[src/rtl/pc_unit.sv]
// Fetch-stage program counter with interrupt entry/return, alignment fault flag and
// optional return-address stack (enabled by defining PC_RAS_EN).
module pc_unit #(
  parameter int              ADDR_W    = 32,
  parameter logic [ADDR_W-1:0] RESET_VEC = 32'h0000_3000,
  parameter logic [ADDR_W-1:0] EXC_VEC   = 32'h0000_4180,
  parameter int              STEP      = 4,
  parameter int              RAS_DEPTH = 4
) (
  input  logic              Clk,
  input  logic              Clr_n,
  input  logic              StallF,
  input  logic [2:0]        Source,
  input  logic [ADDR_W-1:0] BranchTarget,
  input  logic [ADDR_W-1:0] JumpTarget,
  input  logic [ADDR_W-1:0] RegTarget,
  input  logic [ADDR_W-1:0] EpcIn,
  input  logic              IrqIn,
  output logic [ADDR_W-1:0] Address,
  output logic [ADDR_W-1:0] PcPlusStep,
  output logic              IrqTaken,
  output logic [ADDR_W-1:0] SavedPc,
  output logic              InHandler,
  output logic              AddrFault,
  output logic              RasHit
);

  localparam logic [ADDR_W-1:0] ALIGN_MASK = ADDR_W'(STEP - 1);

  typedef enum logic {ST_RUN, ST_HANDLER} state_t;

  state_t            state_q, state_d;
  logic [ADDR_W-1:0] address_q, address_d;
  logic [ADDR_W-1:0] saved_pc_q, saved_pc_d;
  logic              irq_pend_q, irq_pend_d;
  logic              irq_taken_q, irq_taken_d;
  logic              fault_q, fault_d;
  logic              ras_hit_q, ras_hit_d;
  logic              irq_entry;
  logic [ADDR_W-1:0] pc_plus_step;

`ifdef PC_RAS_EN
  localparam int PTR_W = (RAS_DEPTH > 1) ? $clog2(RAS_DEPTH) : 1;
  localparam int CNT_W = $clog2(RAS_DEPTH + 1);

  logic [ADDR_W-1:0] ras_q [RAS_DEPTH];
  logic [PTR_W-1:0]  ras_wr_ptr_q, ras_wr_ptr_d;
  logic [CNT_W-1:0]  ras_count_q, ras_count_d;
  logic [PTR_W-1:0]  ras_top_idx, ras_ptr_inc;
  logic              ras_push, ras_pop;

  // Write pointer names the next free slot; the newest entry sits one below it (circularly).
  always_comb begin
    ras_top_idx = (ras_wr_ptr_q == '0) ? PTR_W'(RAS_DEPTH - 1) : ras_wr_ptr_q - PTR_W'(1);
    ras_ptr_inc = (ras_wr_ptr_q == PTR_W'(RAS_DEPTH - 1)) ? '0 : ras_wr_ptr_q + PTR_W'(1);
    ras_wr_ptr_d = ras_wr_ptr_q;
    ras_count_d  = ras_count_q;
    if (ras_push) begin
      ras_wr_ptr_d = ras_ptr_inc;
      if (ras_count_q != CNT_W'(RAS_DEPTH)) ras_count_d = ras_count_q + CNT_W'(1);
    end else if (ras_pop) begin
      ras_wr_ptr_d = ras_top_idx;
      ras_count_d  = ras_count_q - CNT_W'(1);
    end
  end

  always_ff @(posedge Clk or negedge Clr_n) begin
    if (!Clr_n) begin
      ras_wr_ptr_q <= '0;
      ras_count_q  <= '0;
      for (int i = 0; i < RAS_DEPTH; i++) ras_q[i] <= '0;
    end else begin
      ras_wr_ptr_q <= ras_wr_ptr_d;
      ras_count_q  <= ras_count_d;
      if (ras_push) ras_q[ras_wr_ptr_q] <= pc_plus_step;
    end
  end
`endif

  assign pc_plus_step = address_q + ADDR_W'(STEP);
  assign irq_entry    = (state_q == ST_RUN) && (irq_pend_q || IrqIn);

  // Interrupt entry outranks stall, which outranks the Source select.
  always_comb begin
    address_d   = address_q;
    saved_pc_d  = saved_pc_q;
    state_d     = state_q;
    irq_pend_d  = irq_pend_q;
    irq_taken_d = 1'b0;
    ras_hit_d   = ras_hit_q;
`ifdef PC_RAS_EN
    ras_push    = 1'b0;
    ras_pop     = 1'b0;
`endif
    if (state_q == ST_HANDLER && IrqIn) irq_pend_d = 1'b1;

    if (irq_entry) begin
      address_d   = EXC_VEC;
      saved_pc_d  = address_q;
      state_d     = ST_HANDLER;
      irq_pend_d  = 1'b0;
      irq_taken_d = 1'b1;
      ras_hit_d   = 1'b0;
    end else if (!StallF) begin
      ras_hit_d = 1'b0;
      case (Source)
        3'd1: address_d = BranchTarget;
        3'd2: address_d = JumpTarget;
        3'd3: address_d = RegTarget;
        3'd4: begin
          address_d = EpcIn;
          state_d   = ST_RUN;
        end
        3'd5: begin
          address_d = JumpTarget;
`ifdef PC_RAS_EN
          ras_push  = 1'b1;
`endif
        end
        3'd6: begin
`ifdef PC_RAS_EN
          if (ras_count_q != '0) begin
            address_d = ras_q[ras_top_idx];
            ras_pop   = 1'b1;
            ras_hit_d = 1'b1;
          end else begin
            address_d = RegTarget;
          end
`else
          address_d = RegTarget;
`endif
        end
        default: address_d = pc_plus_step;
      endcase
    end

    fault_d = |(address_d & ALIGN_MASK);
  end

  always_ff @(posedge Clk or negedge Clr_n) begin
    if (!Clr_n) begin
      state_q     <= ST_RUN;
      address_q   <= RESET_VEC;
      saved_pc_q  <= '0;
      irq_pend_q  <= 1'b0;
      irq_taken_q <= 1'b0;
      fault_q     <= 1'b0;
      ras_hit_q   <= 1'b0;
    end else begin
      state_q     <= state_d;
      address_q   <= address_d;
      saved_pc_q  <= saved_pc_d;
      irq_pend_q  <= irq_pend_d;
      irq_taken_q <= irq_taken_d;
      fault_q     <= fault_d;
      ras_hit_q   <= ras_hit_d;
    end
  end

  assign Address    = address_q;
  assign PcPlusStep = pc_plus_step;
  assign IrqTaken   = irq_taken_q;
  assign SavedPc    = saved_pc_q;
  assign InHandler  = (state_q == ST_HANDLER);
  assign AddrFault  = fault_q;
  assign RasHit     = ras_hit_q;

endmodule

[config.mk]
export PLATFORM = ihp-sg13g2
export DESIGN_NAME = pc_unit
export DESIGN_NICKNAME = d
export VERILOG_FILES = /design/src/rtl/pc_unit.sv
export SDC_FILE = /design/constraint.sdc
export NUM_CORES = 1
export LEC_CHECK = 0
export BUFFER_PORTS_ARGS = -buffer_cell sg13g2_buf_2
export CAP_MARGIN = 5
export CORE_MARGIN = 22
export CORE_UTILIZATION = 52
export DETAILED_ROUTE_END_ITERATION = 10
export PLACE_DENSITY = 0.94
export SYNTH_ARGS = -nofsm -noshare
export SYNTH_HDL_FRONTEND = slang
export SYNTH_SLANG_ARGS = --single-unit
export TNS_END_PERCENT = 100
[constraint.sdc]
create_clock -name Clk -period 1.86 [get_ports Clk]
set_input_delay 0.279 -clock Clk [delete_from_list [all_inputs] [get_ports Clk]]
set_output_delay 0.279 -clock Clk [all_outputs]
set_load 0.05 [all_outputs]
==> impl_metrics.env, run 1 <==
export IMPL_layout_setup_ws_ns=-0.09190
export IMPL_wl_metal2_um=15120
export IMPL_drt_vias_per_instance=6.743
export IMPL_dieArea_um2=32720
export IMPL_rrSetupSlack_ns=0.26
export IMPL_antenna_found_initial=0
export IMPL_multi_input_area_um2=5494
export IMPL_clk_latency_ns=0.34
export IMPL_synth_compound_area_share_pct=16.71
export IMPL_pin_count=235
export IMPL_fillers=823
export IMPL_nWellTaps=0
export IMPL_dr_wl_metal3_um=14680
export IMPL_cts_buffer_depth=2
export IMPL_synth_seq_area_share_pct=34.19
export IMPL_dp_slack_ns=0.1477
export IMPL_grt_max_degree=17
export IMPL_end_kind="output pin"
export IMPL_wl_um=32900
export IMPL_synthMuxAreaShare_pct=17.32
export IMPL_areaGrowthSynthToFinish_pct=33.27
export IMPL_critPathArrivalTime_ns=1.67
export IMPL_vias=6453
export IMPL_route_detailed_drc=0
export IMPL_synth_xor_area_share_pct=4.320
export IMPL_place_area_um2=11730
export IMPL_maxSlewHeadroom_pct=85.50
export IMPL_netlist_area_um2=9745
export IMPL_cts_root_buffer="buf_4"
export IMPL_max_cap_violations=0
export IMPL_layout_drive_gt1_share_pct=31.56
export IMPL_finalSetupViolations=15
export IMPL_rsz0062_at_grt="true"
export IMPL_fin_nets=1082
export IMPL_io_buffers=233
export IMPL_syn_nets=750
export IMPL_status="finished with violations"
export IMPL_violations="max-fanout violations, negative setup slack"
export IMPL_drt_iter0_markers=590
export IMPL_ys_types=33
export IMPL_whs_path_depth=3
export IMPL_power_density_nw_per_um2=642.3
export IMPL_postRouteAntennaNets=0
export IMPL_hold_viol_final=0
export IMPL_wl_per_cell_um=34.38
export IMPL_finClkSkew_ns=0.01154
export IMPL_power_w=0.008342
export IMPL_crit_required_ns=1.58
export IMPL_cts_made_buffers=17
export IMPL_die_h_um=180.9
export IMPL_ys_warn_count=1
export IMPL_tightestPinTransition_ns=0.3636
export IMPL_clock_sinks=68
export IMPL_ys_ff_latch=68
export IMPL_postSynthAreaPerCell_um2=15.85
export IMPL_post_dp_hpwl_um=24440
export IMPL_die_x_um=180.9
export IMPL_drv_fanout=1
export IMPL_start_util_pct=52.35
export IMPL_fin_crit_sh_pct=104.9
export IMPL_startpoint_type="flop"
export IMPL_coreArea_um2=18620
export IMPL_routabilityCongestion=0.6433
export IMPL_n_antenna_cell=0
export IMPL_rows=36
export IMPL_wl_metal4_um=3028
export IMPL_cts_tree="built"
export IMPL_final_area_um2=12990
export IMPL_synth_comb_area_leader="simple AND/OR/NAND/NOR gates"
export IMPL_grtUsageTotal_pct=12.05
export IMPL_crit_type="reg -> out"
export IMPL_power_leakage_nw=463.2
export IMPL_ff_latch_area_um2=3351
export IMPL_finalSetupTns_ns=-0.8934
export IMPL_cp_max_fo=6
export IMPL_ff2ff_path_depth=7
export IMPL_fmax_mhz=512.3
export IMPL_holdWs_ns=0.1383
export IMPL_irDropWorstVdd_mv=9.710
export IMPL_grt_pass1_wl_um=44780
export IMPL_path_clk_slew_ns=0.04
export IMPL_grt_pass1_vias=6043
export IMPL_min_path_type="in -> reg"
export IMPL_finalCriticalPeriod_ns=1.952
export IMPL_overflow=0
export IMPL_synth_cells=615
export IMPL_first_pass_iters=8
export IMPL_slew_viol_final=0
export IMPL_synth_simple_area_share_pct=17.39
export IMPL_h_tree_depth=4
==> placed cells by master, fill, tap and decap left out, types with 28 or more instances in the layout <==
| master | count |
|---|---|
| a221oi_1 | 29 |
| buf_2 | 229 |
| a21oi_1 | 32 |
| a22oi_1 | 35 |
| dfrbpq_1 | 57 |
| o21ai_1 | 34 |
| buf_1 | 139 |
| nand3_1 | 29 |
| buf_8 | 30 |
| nand2_1 | 33 |
| inv_1 | 28 |
| mux2_1 | 93 |
==> critical path, cell delays in order (launching register included) <==
cell      delay [ns]
dfrbpq_2        0.22
nand4_1         0.20
or3_2           0.27
buf_1           0.11
nor3_2          0.20
nand2_2         0.08
xnor2_1         0.12
buf_8           0.13
==> state kept, by name (all words and copies together) (netlist names) <==
signal and flops:
IrqTaken 1, SavedPc 32, irq_pend_q 1, AddrFault 1, Address 32, InHandler 1
==> cells in the mapped netlist <==
master / instances / share of area (%)
mux2_1: 93 / 17
dfrbpq_1: 68 / 34
buf_1: 43 / 3.2
nand2_1: 38 / 2.8
a22oi_1: 35 / 3.9
o21ai_1: 34 / 3.2
a21oi_1: 32 / 3.0
a221oi_1: 29 / 4.3
nand3_1: 29 / 2.7
nand4_1: 22 / 2.5
xnor2_1: 22 / 3.3
nor2_1: 19 / 1.4
a21o_1: 18 / 2.3
buf_2: 18 / 1.7
inv_1: 16 / 0.89
nor3_1: 13 / 1.2
and2_1: 12 / 1.1
nor4_1: 11 / 1.2
buf_8: 10 / 2.4
buf_4: 9 / 1.3
xor2_1: 7 / 1.0
nand2b_1: 6 / 0.56
nor2b_1: 6 / 0.56
or3_1: 5 / 0.65
and3_1: 4 / 0.52
nor3_2: 3 / 0.50
or4_1: 3 / 0.45
and4_1: 2 / 0.30
nand3b_1: 2 / 0.26
nor4_2: 2 / 0.45
or2_1: 2 / 0.19
buf_16: 1 / 0.47
tielo: 1 / 0.074
==> kinds of logic after synthesis <==
| family | after synthesis |
|---|---|
| and+or+nand+nor | 179 |
| AOI/OAI and AO/OA | 148 |
| buffers and inverters | 97 |
| muxes | 93 |
| DFF | 68 |
| xor gates and xnor gates | 29 |
| other | 1 |
==> path summary, 6_finish.rpt <==
check                                            start                 endpoint
worst max-delay path            Address[5]$_DFFE_PN0P_           PcPlusStep[24]
worst min-delay path                             IrqIn   irq_pend_q$_DFFE_PN0P_
worst max register to register  Address[5]$_DFFE_PN0P_  Address[24]$_DFFE_PN0P_
worst min register to register  SavedPc[2]$_DFFE_PN0P_   SavedPc[2]$_DFFE_PN0P_
max in group asynchronous                        Clr_n      AddrFault$_DFF_PN0_
min in group asynchronous                        Clr_n  Address[21]$_DFFE_PN0P_
==> per-stage QoR <==
stage	cells	utilization, %
final	957	69.77
after global routing	957	69.77
after CTS	918	66.98
after detailed placement	868	62.99
after global placement	868	62.99
after floorplan	615	-
==> per-layer routing <==
layer   GRT usage, %  share of wire, %  up-vias
Metal5             0              0.23        -
Metal4        0.4387               9.2       18
Metal3         19.36                45      503
Metal2         29.65                46     2953
Metal1             -                 -     2979
==> power breakdown <==
group | switching [W] | internal (W)
clock network | 0.000450 | 0.000668
registers | 0.000330 | 0.00283
logic | 0.00269 | 0.00138
total | 0.00347 | 0.00487
==> final cells by class <==
type / count / area share (%)
clock buffer: 17 / 3.018
clock inverter: 12 / 0.5029
inverter: 16 / 0.6706
multi-input combinational: 449 / 42.30
sequential: 68 / 25.80
tie: 1 / 0.05588
timing repair buffer: 394 / 27.65
==> repair_timing <==
| item | 4_1_cts | 5_1_grt |
|---|---|---|
| endpoints found under the setup margin | 19 | 23 |
| setup buffers | 21 | 39 |
| gates resized for setup | 28 | 37 |
| hold buffers | 0 | 0 |
| pin swaps | 16 | 21 |
| endpoints found under the hold margin | 0 | 0 |
(Power assumes the default switching activity.)
==> inputs of run 2 (changes only) <==
--- a/config.mk
+++ b/config.mk
@@ -6,11 +6,11 @@
 export NUM_CORES = 1
 export LEC_CHECK = 0
 export BUFFER_PORTS_ARGS = -buffer_cell sg13g2_buf_2
-export CAP_MARGIN = 5
 export CORE_MARGIN = 22
-export CORE_UTILIZATION = 52
+export CORE_UTILIZATION = 45
+export CTS_CLUSTER_DIAMETER = 200
 export DETAILED_ROUTE_END_ITERATION = 10
-export PLACE_DENSITY = 0.94
+export PLACE_DENSITY = 0.84
 export SYNTH_ARGS = -nofsm -noshare
 export SYNTH_HDL_FRONTEND = slang
 export SYNTH_SLANG_ARGS = --single-unit
==> impl_metrics.env, run 2 (same netlist as run 1, synthesis figures left out) <==
export IMPL_status="finished with violations"
export IMPL_violations="max-fanout violations, negative setup slack"
export IMPL_slew_viol_final=0
export IMPL_io_buffers=233
export IMPL_finalSetupTns_ns=-0.006928
export IMPL_antenna_found_initial=0
export IMPL_maxSlewHeadroom_pct=85.37
export IMPL_tightestPinTransition_ns=0.3669
export IMPL_max_cap_violations=0
export IMPL_fin_crit_sh_pct=100.4
export IMPL_drt_iter0_markers=507
export IMPL_layout_drive_gt1_share_pct=31.38
export IMPL_finalCriticalPeriod_ns=1.867
export IMPL_path_clk_slew_ns=0.03
export IMPL_grt_max_degree=17
export IMPL_wl_um=30530
export IMPL_cts_root_buffer="buf_8"
export IMPL_dp_slack_ns=0.1107
export IMPL_start_util_pct=46.19
export IMPL_drt_vias_per_instance=6.327
export IMPL_irDropWorstVdd_mv=7.668
export IMPL_overflow=0
export IMPL_die_x_um=191.2
export IMPL_first_pass_iters=4
export IMPL_grtUsageTotal_pct=10.62
export IMPL_final_common_cell="buf_2"
export IMPL_end_kind="output pin"
export IMPL_nWellTaps=0
export IMPL_most_common_layout_cells="233 x buf_2, 120 x buf_1, 93 x mux2_1, 61 x dfrbpq_1, 35 x a22oi_1"
export IMPL_wl_per_cell_um=32.58
export IMPL_drv_fanout=1
export IMPL_dieArea_um2=36540
export IMPL_rows=38
export IMPL_pin_count=235
export IMPL_crit_type="reg -> out"
export IMPL_clk_latency_ns=0.29
export IMPL_cts_buffer_depth=2
export IMPL_cp_max_fo=5
export IMPL_layout_setup_ws_ns=-0.006928
export IMPL_fmax_mhz=535.6
export IMPL_cts_tree="built"
export IMPL_post_dp_hpwl_um=24660
export IMPL_fin_nets=1062
export IMPL_h_tree_depth=4
export IMPL_startpoint_type="flop"
export IMPL_n_antenna_cell=0
export IMPL_clock_sinks=68
export IMPL_rsz0062_at_grt="true"
export IMPL_holdWs_ns=0.1916
export IMPL_grt_pass1_wl_um=43280
export IMPL_cts_made_buffers=17
export IMPL_vias=5928
export IMPL_ff_latch_area_um2=3344
export IMPL_power_density_nw_per_um2=678.6
export IMPL_postRouteAntennaNets=0
export IMPL_multi_input_area_um2=5481
export IMPL_grt_pass1_vias=5848
export IMPL_route_detailed_drc=0
export IMPL_areaGrowthSynthToFinish_pct=34.67
export IMPL_routabilityCongestion=0.6324
export IMPL_min_path_type="in -> reg"
export IMPL_fin_util_pct=62.20
export IMPL_power_leakage_nw=611.1
export IMPL_finClkSkew_ns=0.005088
export IMPL_coreArea_um2=21100
export IMPL_finalSetupViolations=1
export IMPL_critPathArrivalTime_ns=1.59
export IMPL_die_h_um=191.2
export IMPL_fillers=1049
export IMPL_hold_viol_final=0
export IMPL_crit_required_ns=1.58
[run 2: power breakdown]
group / total [W] / internal [W] / switching, W
Combinational: 0.00394 / 0.00134 / 0.00261
Sequential: 0.00313 / 0.00282 / 0.000309
Clock: 0.00183 / 0.00130 / 0.000526
[run 2: critical path, stage by stage, from the launching register on]
cell and delay [ns]:
dfrbpq_1 0.21, nand4_1 0.19, or3_2 0.26, buf_2 0.10, nor3_2 0.13, buf_8 0.12
nand2_2 0.05, xnor2_1 0.12, buf_8 0.12
[run 2: per-layer routing]
layer / wire, µm / up-vias / share of wire, % / track usage (%)
Metal3: 14410 / 276 / 47 / 18.10
Metal1: - / 2942 / - / -
Metal4: 1552 / 10 / 5.1 / 0.1596
Metal5: 39 / - / 0.13 / 0
Metal2: 14520 / 2700 / 48 / 24.97
[run 2: worst paths after layout]
check / start / endpoint / slack, ns / cells past startpoint
worst min-delay path: IrqIn / irq_pend_q$_DFFE_PN0P_ / 0.19 / 3
min in group asynchronous: Clr_n / Address[20]$_DFFE_PN0P_ / 0.22 / 1
worst min register to register: SavedPc[29]$_DFFE_PN0P_ / SavedPc[29]$_DFFE_PN0P_ / 0.28 / 2
max in group asynchronous: Clr_n / SavedPc[5]$_DFFE_PN0P_ / 1.07 / 3
worst max-delay path: Address[3]$_DFFE_PN0P_ / PcPlusStep[24] / -0.007 / 8
worst max register to register: Address[3]$_DFFE_PN0P_ / Address[24]$_DFFE_PN0P_ / 0.41 / 8
[run 2: cell type report]
type / instances / share of cell area, %
Timing Repair Buffer: 374 / 25.83
Multi-Input combinational cell: 449 / 41.77
Inverter: 16 / 0.6636
Tie cell: 1 / 0.05530
Clock buffer: 17 / 5.710
Sequential cell: 68 / 25.48
Clock inverter: 12 / 0.4977
[run 2: metrics by stage]
step | instances | instance area (µm²) | power, W
after global routing | 937 | 13120 | 0.009260
after global placement | 871 | 11790 | 0.006845
after CTS | 910 | 12750 | 0.008774
after floorplan | 615 | 9745 | 0.005844
after detailed placement | 871 | 11790 | 0.006896
final | 937 | 13120 | 0.008906
[run 2: what timing repair did]
item | in CTS | in global routing
setup endpoints to repair | 18 | 20
resized for setup | 13 | 35
hold buffers | 0 | 0
endpoints found under the hold margin | 0 | 0
setup buffers | 10 | 27
pin swaps | 9 | 17
==> inputs of run 3 (changes only) <==
==> constraint.sdc (replaced) <==
create_clock -name Clk -period 2.4 [get_ports Clk]
set_input_delay 0.36 -clock Clk [delete_from_list [all_inputs] [get_ports Clk]]
set_output_delay 0.36 -clock Clk [all_outputs]
set_load 0.05 [all_outputs]
==> impl_metrics.env, run 3 (same netlist as run 1, synthesis figures left out) <==
export IMPL_status="finished with violations"
export IMPL_violations="max-fanout violations"
export IMPL_start_util_pct=46.19
export IMPL_r2r_start="Address[2]$_DFFE_PN0P_"
export IMPL_vias=5605
export IMPL_drt_iter0_markers=301
export IMPL_final_area_um2=12380
export IMPL_place_area_um2=11570
export IMPL_postCtsHoldBufs=0
export IMPL_die_x_um=191.2
export IMPL_cts_root_buffer="buf_8"
export IMPL_n_antenna_cell=0
export IMPL_h_tree_depth=4
export IMPL_cp_max_fo=7
export IMPL_rrSetupSlack_ns=0.69
export IMPL_finClkSkew_ns=0.008816
export IMPL_tightestPinTransition_ns=0.3649
export IMPL_post_cts_repair_setup_buffers=0
export IMPL_clk_latency_ns=0.30
export IMPL_fin_crit_sh_pct=94.57
export IMPL_clock_sinks=68
export IMPL_most_common_layout_cells="234 x buf_2, 93 x mux2_1, 79 x buf_1, 68 x dfrbpq_1, 38 x nand2_1"
export IMPL_cts_made_buffers=17
export IMPL_finalSetupTns_ns=0
export IMPL_fmax_mhz=440.6
export IMPL_placed_cells=848
export IMPL_power_leakage_nw=633.4
export IMPL_areaGrowthSynthToFinish_pct=27.07
export IMPL_ff2ff_path_depth=7
export IMPL_overflow=0
export IMPL_startpoint_type="flop"
export IMPL_min_path_type="in -> reg"
export IMPL_finalSetupViolations=0
export IMPL_rows=38
export IMPL_power_density_nw_per_um2=542.4
export IMPL_fin_cells=877
export IMPL_fillers=1127
export IMPL_layout_drive_gt1_share_pct=29.30
export IMPL_cts_buffer_depth=2
export IMPL_grt_max_degree=17
export IMPL_irDropWorstVdd_mv=5.131
export IMPL_die_h_um=191.2
export IMPL_dr_wl_metal3_um=14270
export IMPL_cts_tree="built"
export IMPL_fin_nets=1002
export IMPL_final_common_cell="buf_2"
export IMPL_hold_viol_final=0
export IMPL_drv_fanout=1
export IMPL_worst_r2r_endpoint="Address[29]$_DFFE_PN0P_"
export IMPL_drt_vias_per_instance=6.391
export IMPL_coreArea_um2=21100
export IMPL_dieArea_um2=36540
export IMPL_critPathArrivalTime_ns=1.91
export IMPL_rsz0062_at_grt="false"
export IMPL_whs_path_depth=3
export IMPL_post_dp_hpwl_um=24350
export IMPL_power_w=0.006717
export IMPL_max_cap_violations=0
export IMPL_io_buffers=233
export IMPL_first_pass_iters=5
export IMPL_nWellTaps=0
export IMPL_holdCritStartpoint="IrqIn"
export IMPL_layout_setup_ws_ns=0.1304
export IMPL_maxSlewHeadroom_pct=85.45
export IMPL_end_kind="output pin"
export IMPL_slew_viol_final=0
export IMPL_cts_resized=0
export IMPL_dp_slack_ns=0.4755
export IMPL_wl_um=29050
export IMPL_hold_end="irq_pend_q$_DFFE_PN0P_"
export IMPL_postRouteAntennaNets=0
export IMPL_path_clk_slew_ns=0.03
export IMPL_wl_per_cell_um=33.12
export IMPL_routabilityCongestion=0.6340
export IMPL_antenna_found_initial=0
export IMPL_grtUsageTotal_pct=10.43
export IMPL_finalCriticalPeriod_ns=2.270
export IMPL_route_detailed_drc=0
export IMPL_wl_metal2_um=14040
export IMPL_pin_count=235
export IMPL_crit_type="reg -> out"
export IMPL_grt_pass1_vias=5804
export IMPL_wl_metal4_um=728
export IMPL_crit_required_ns=2.04
export IMPL_grt_pass1_wl_um=42520
==> run 3: cell count changes in the layout (fill, tap and decap cells not counted), sizes merged <==
cell,before,now
buf,391,331
==> run 3: worst max-delay path: stages, from the launching register on <==
cell and delay [ns]:
dfrbpq_1 0.19, buf_1 0.16, nand4_1 0.21, or3_1 0.25
buf_1 0.17, nor4_1 0.29, xnor2_1 0.16, buf_2 0.18
==> run 3: worst max-delay path by stage <==
| stage | startpoint | slack [ns] | endpoint | depth (start not counted) |
|---|---|---|---|---|
| after floorplan | Address[3]$_DFFE_PN0P_ | 0.51 | PcPlusStep[30] | 6 |
| after global placement | Address[2]$_DFFE_PN0P_ | 0.51 | PcPlusStep[29] | 7 |
| after detailed placement | Address[2]$_DFFE_PN0P_ | 0.48 | PcPlusStep[29] | 7 |
| after CTS | Address[2]$_DFFE_PN0P_ | 0.16 | PcPlusStep[29] | 7 |
| after global routing | Address[2]$_DFFE_PN0P_ | 0.01 | PcPlusStep[29] | 7 |
| final | Address[2]$_DFFE_PN0P_ | 0.13 | PcPlusStep[29] | 7 |
==> run 3: cell type report <==
type | instances | area, µm² | area share (%)
Multi-Input combinational cell | 449 | 5432 | 43.87
Clock buffer | 17 | 749.3 | 6.051
Sequential cell | 68 | 3331 | 26.90
Tie cell | 1 | 7.258 | 0.05861
Clock inverter | 12 | 65.32 | 0.5275
Timing Repair Buffer | 314 | 2711 | 21.89
Inverter | 16 | 87.09 | 0.7033
==> run 3: metrics by stage <==
step	hold slack, ns	utilization (%)
global placement	0.2718	54.83
detailed placement	0.2766	54.83
global route	0.2427	58.69
floorplan	0.2911	-
finish	0.2657	58.69
CTS	0.2534	58.69
==> run 3: power breakdown <==
part	internal, W	total [W]	switching (W)
logic	0.000905	0.00282	0.00191
registers	0.00218	0.00247	0.000294
clock network	0.00101	0.00143	0.000415
==> run 3: metal layers <==
layer | global-route usage, % | share of wire, %
Metal3 | 18.07 | 49
Metal4 | 0.08596 | 2.5
Metal2 | 24.19 | 48
Metal5 | 0 | 0.034
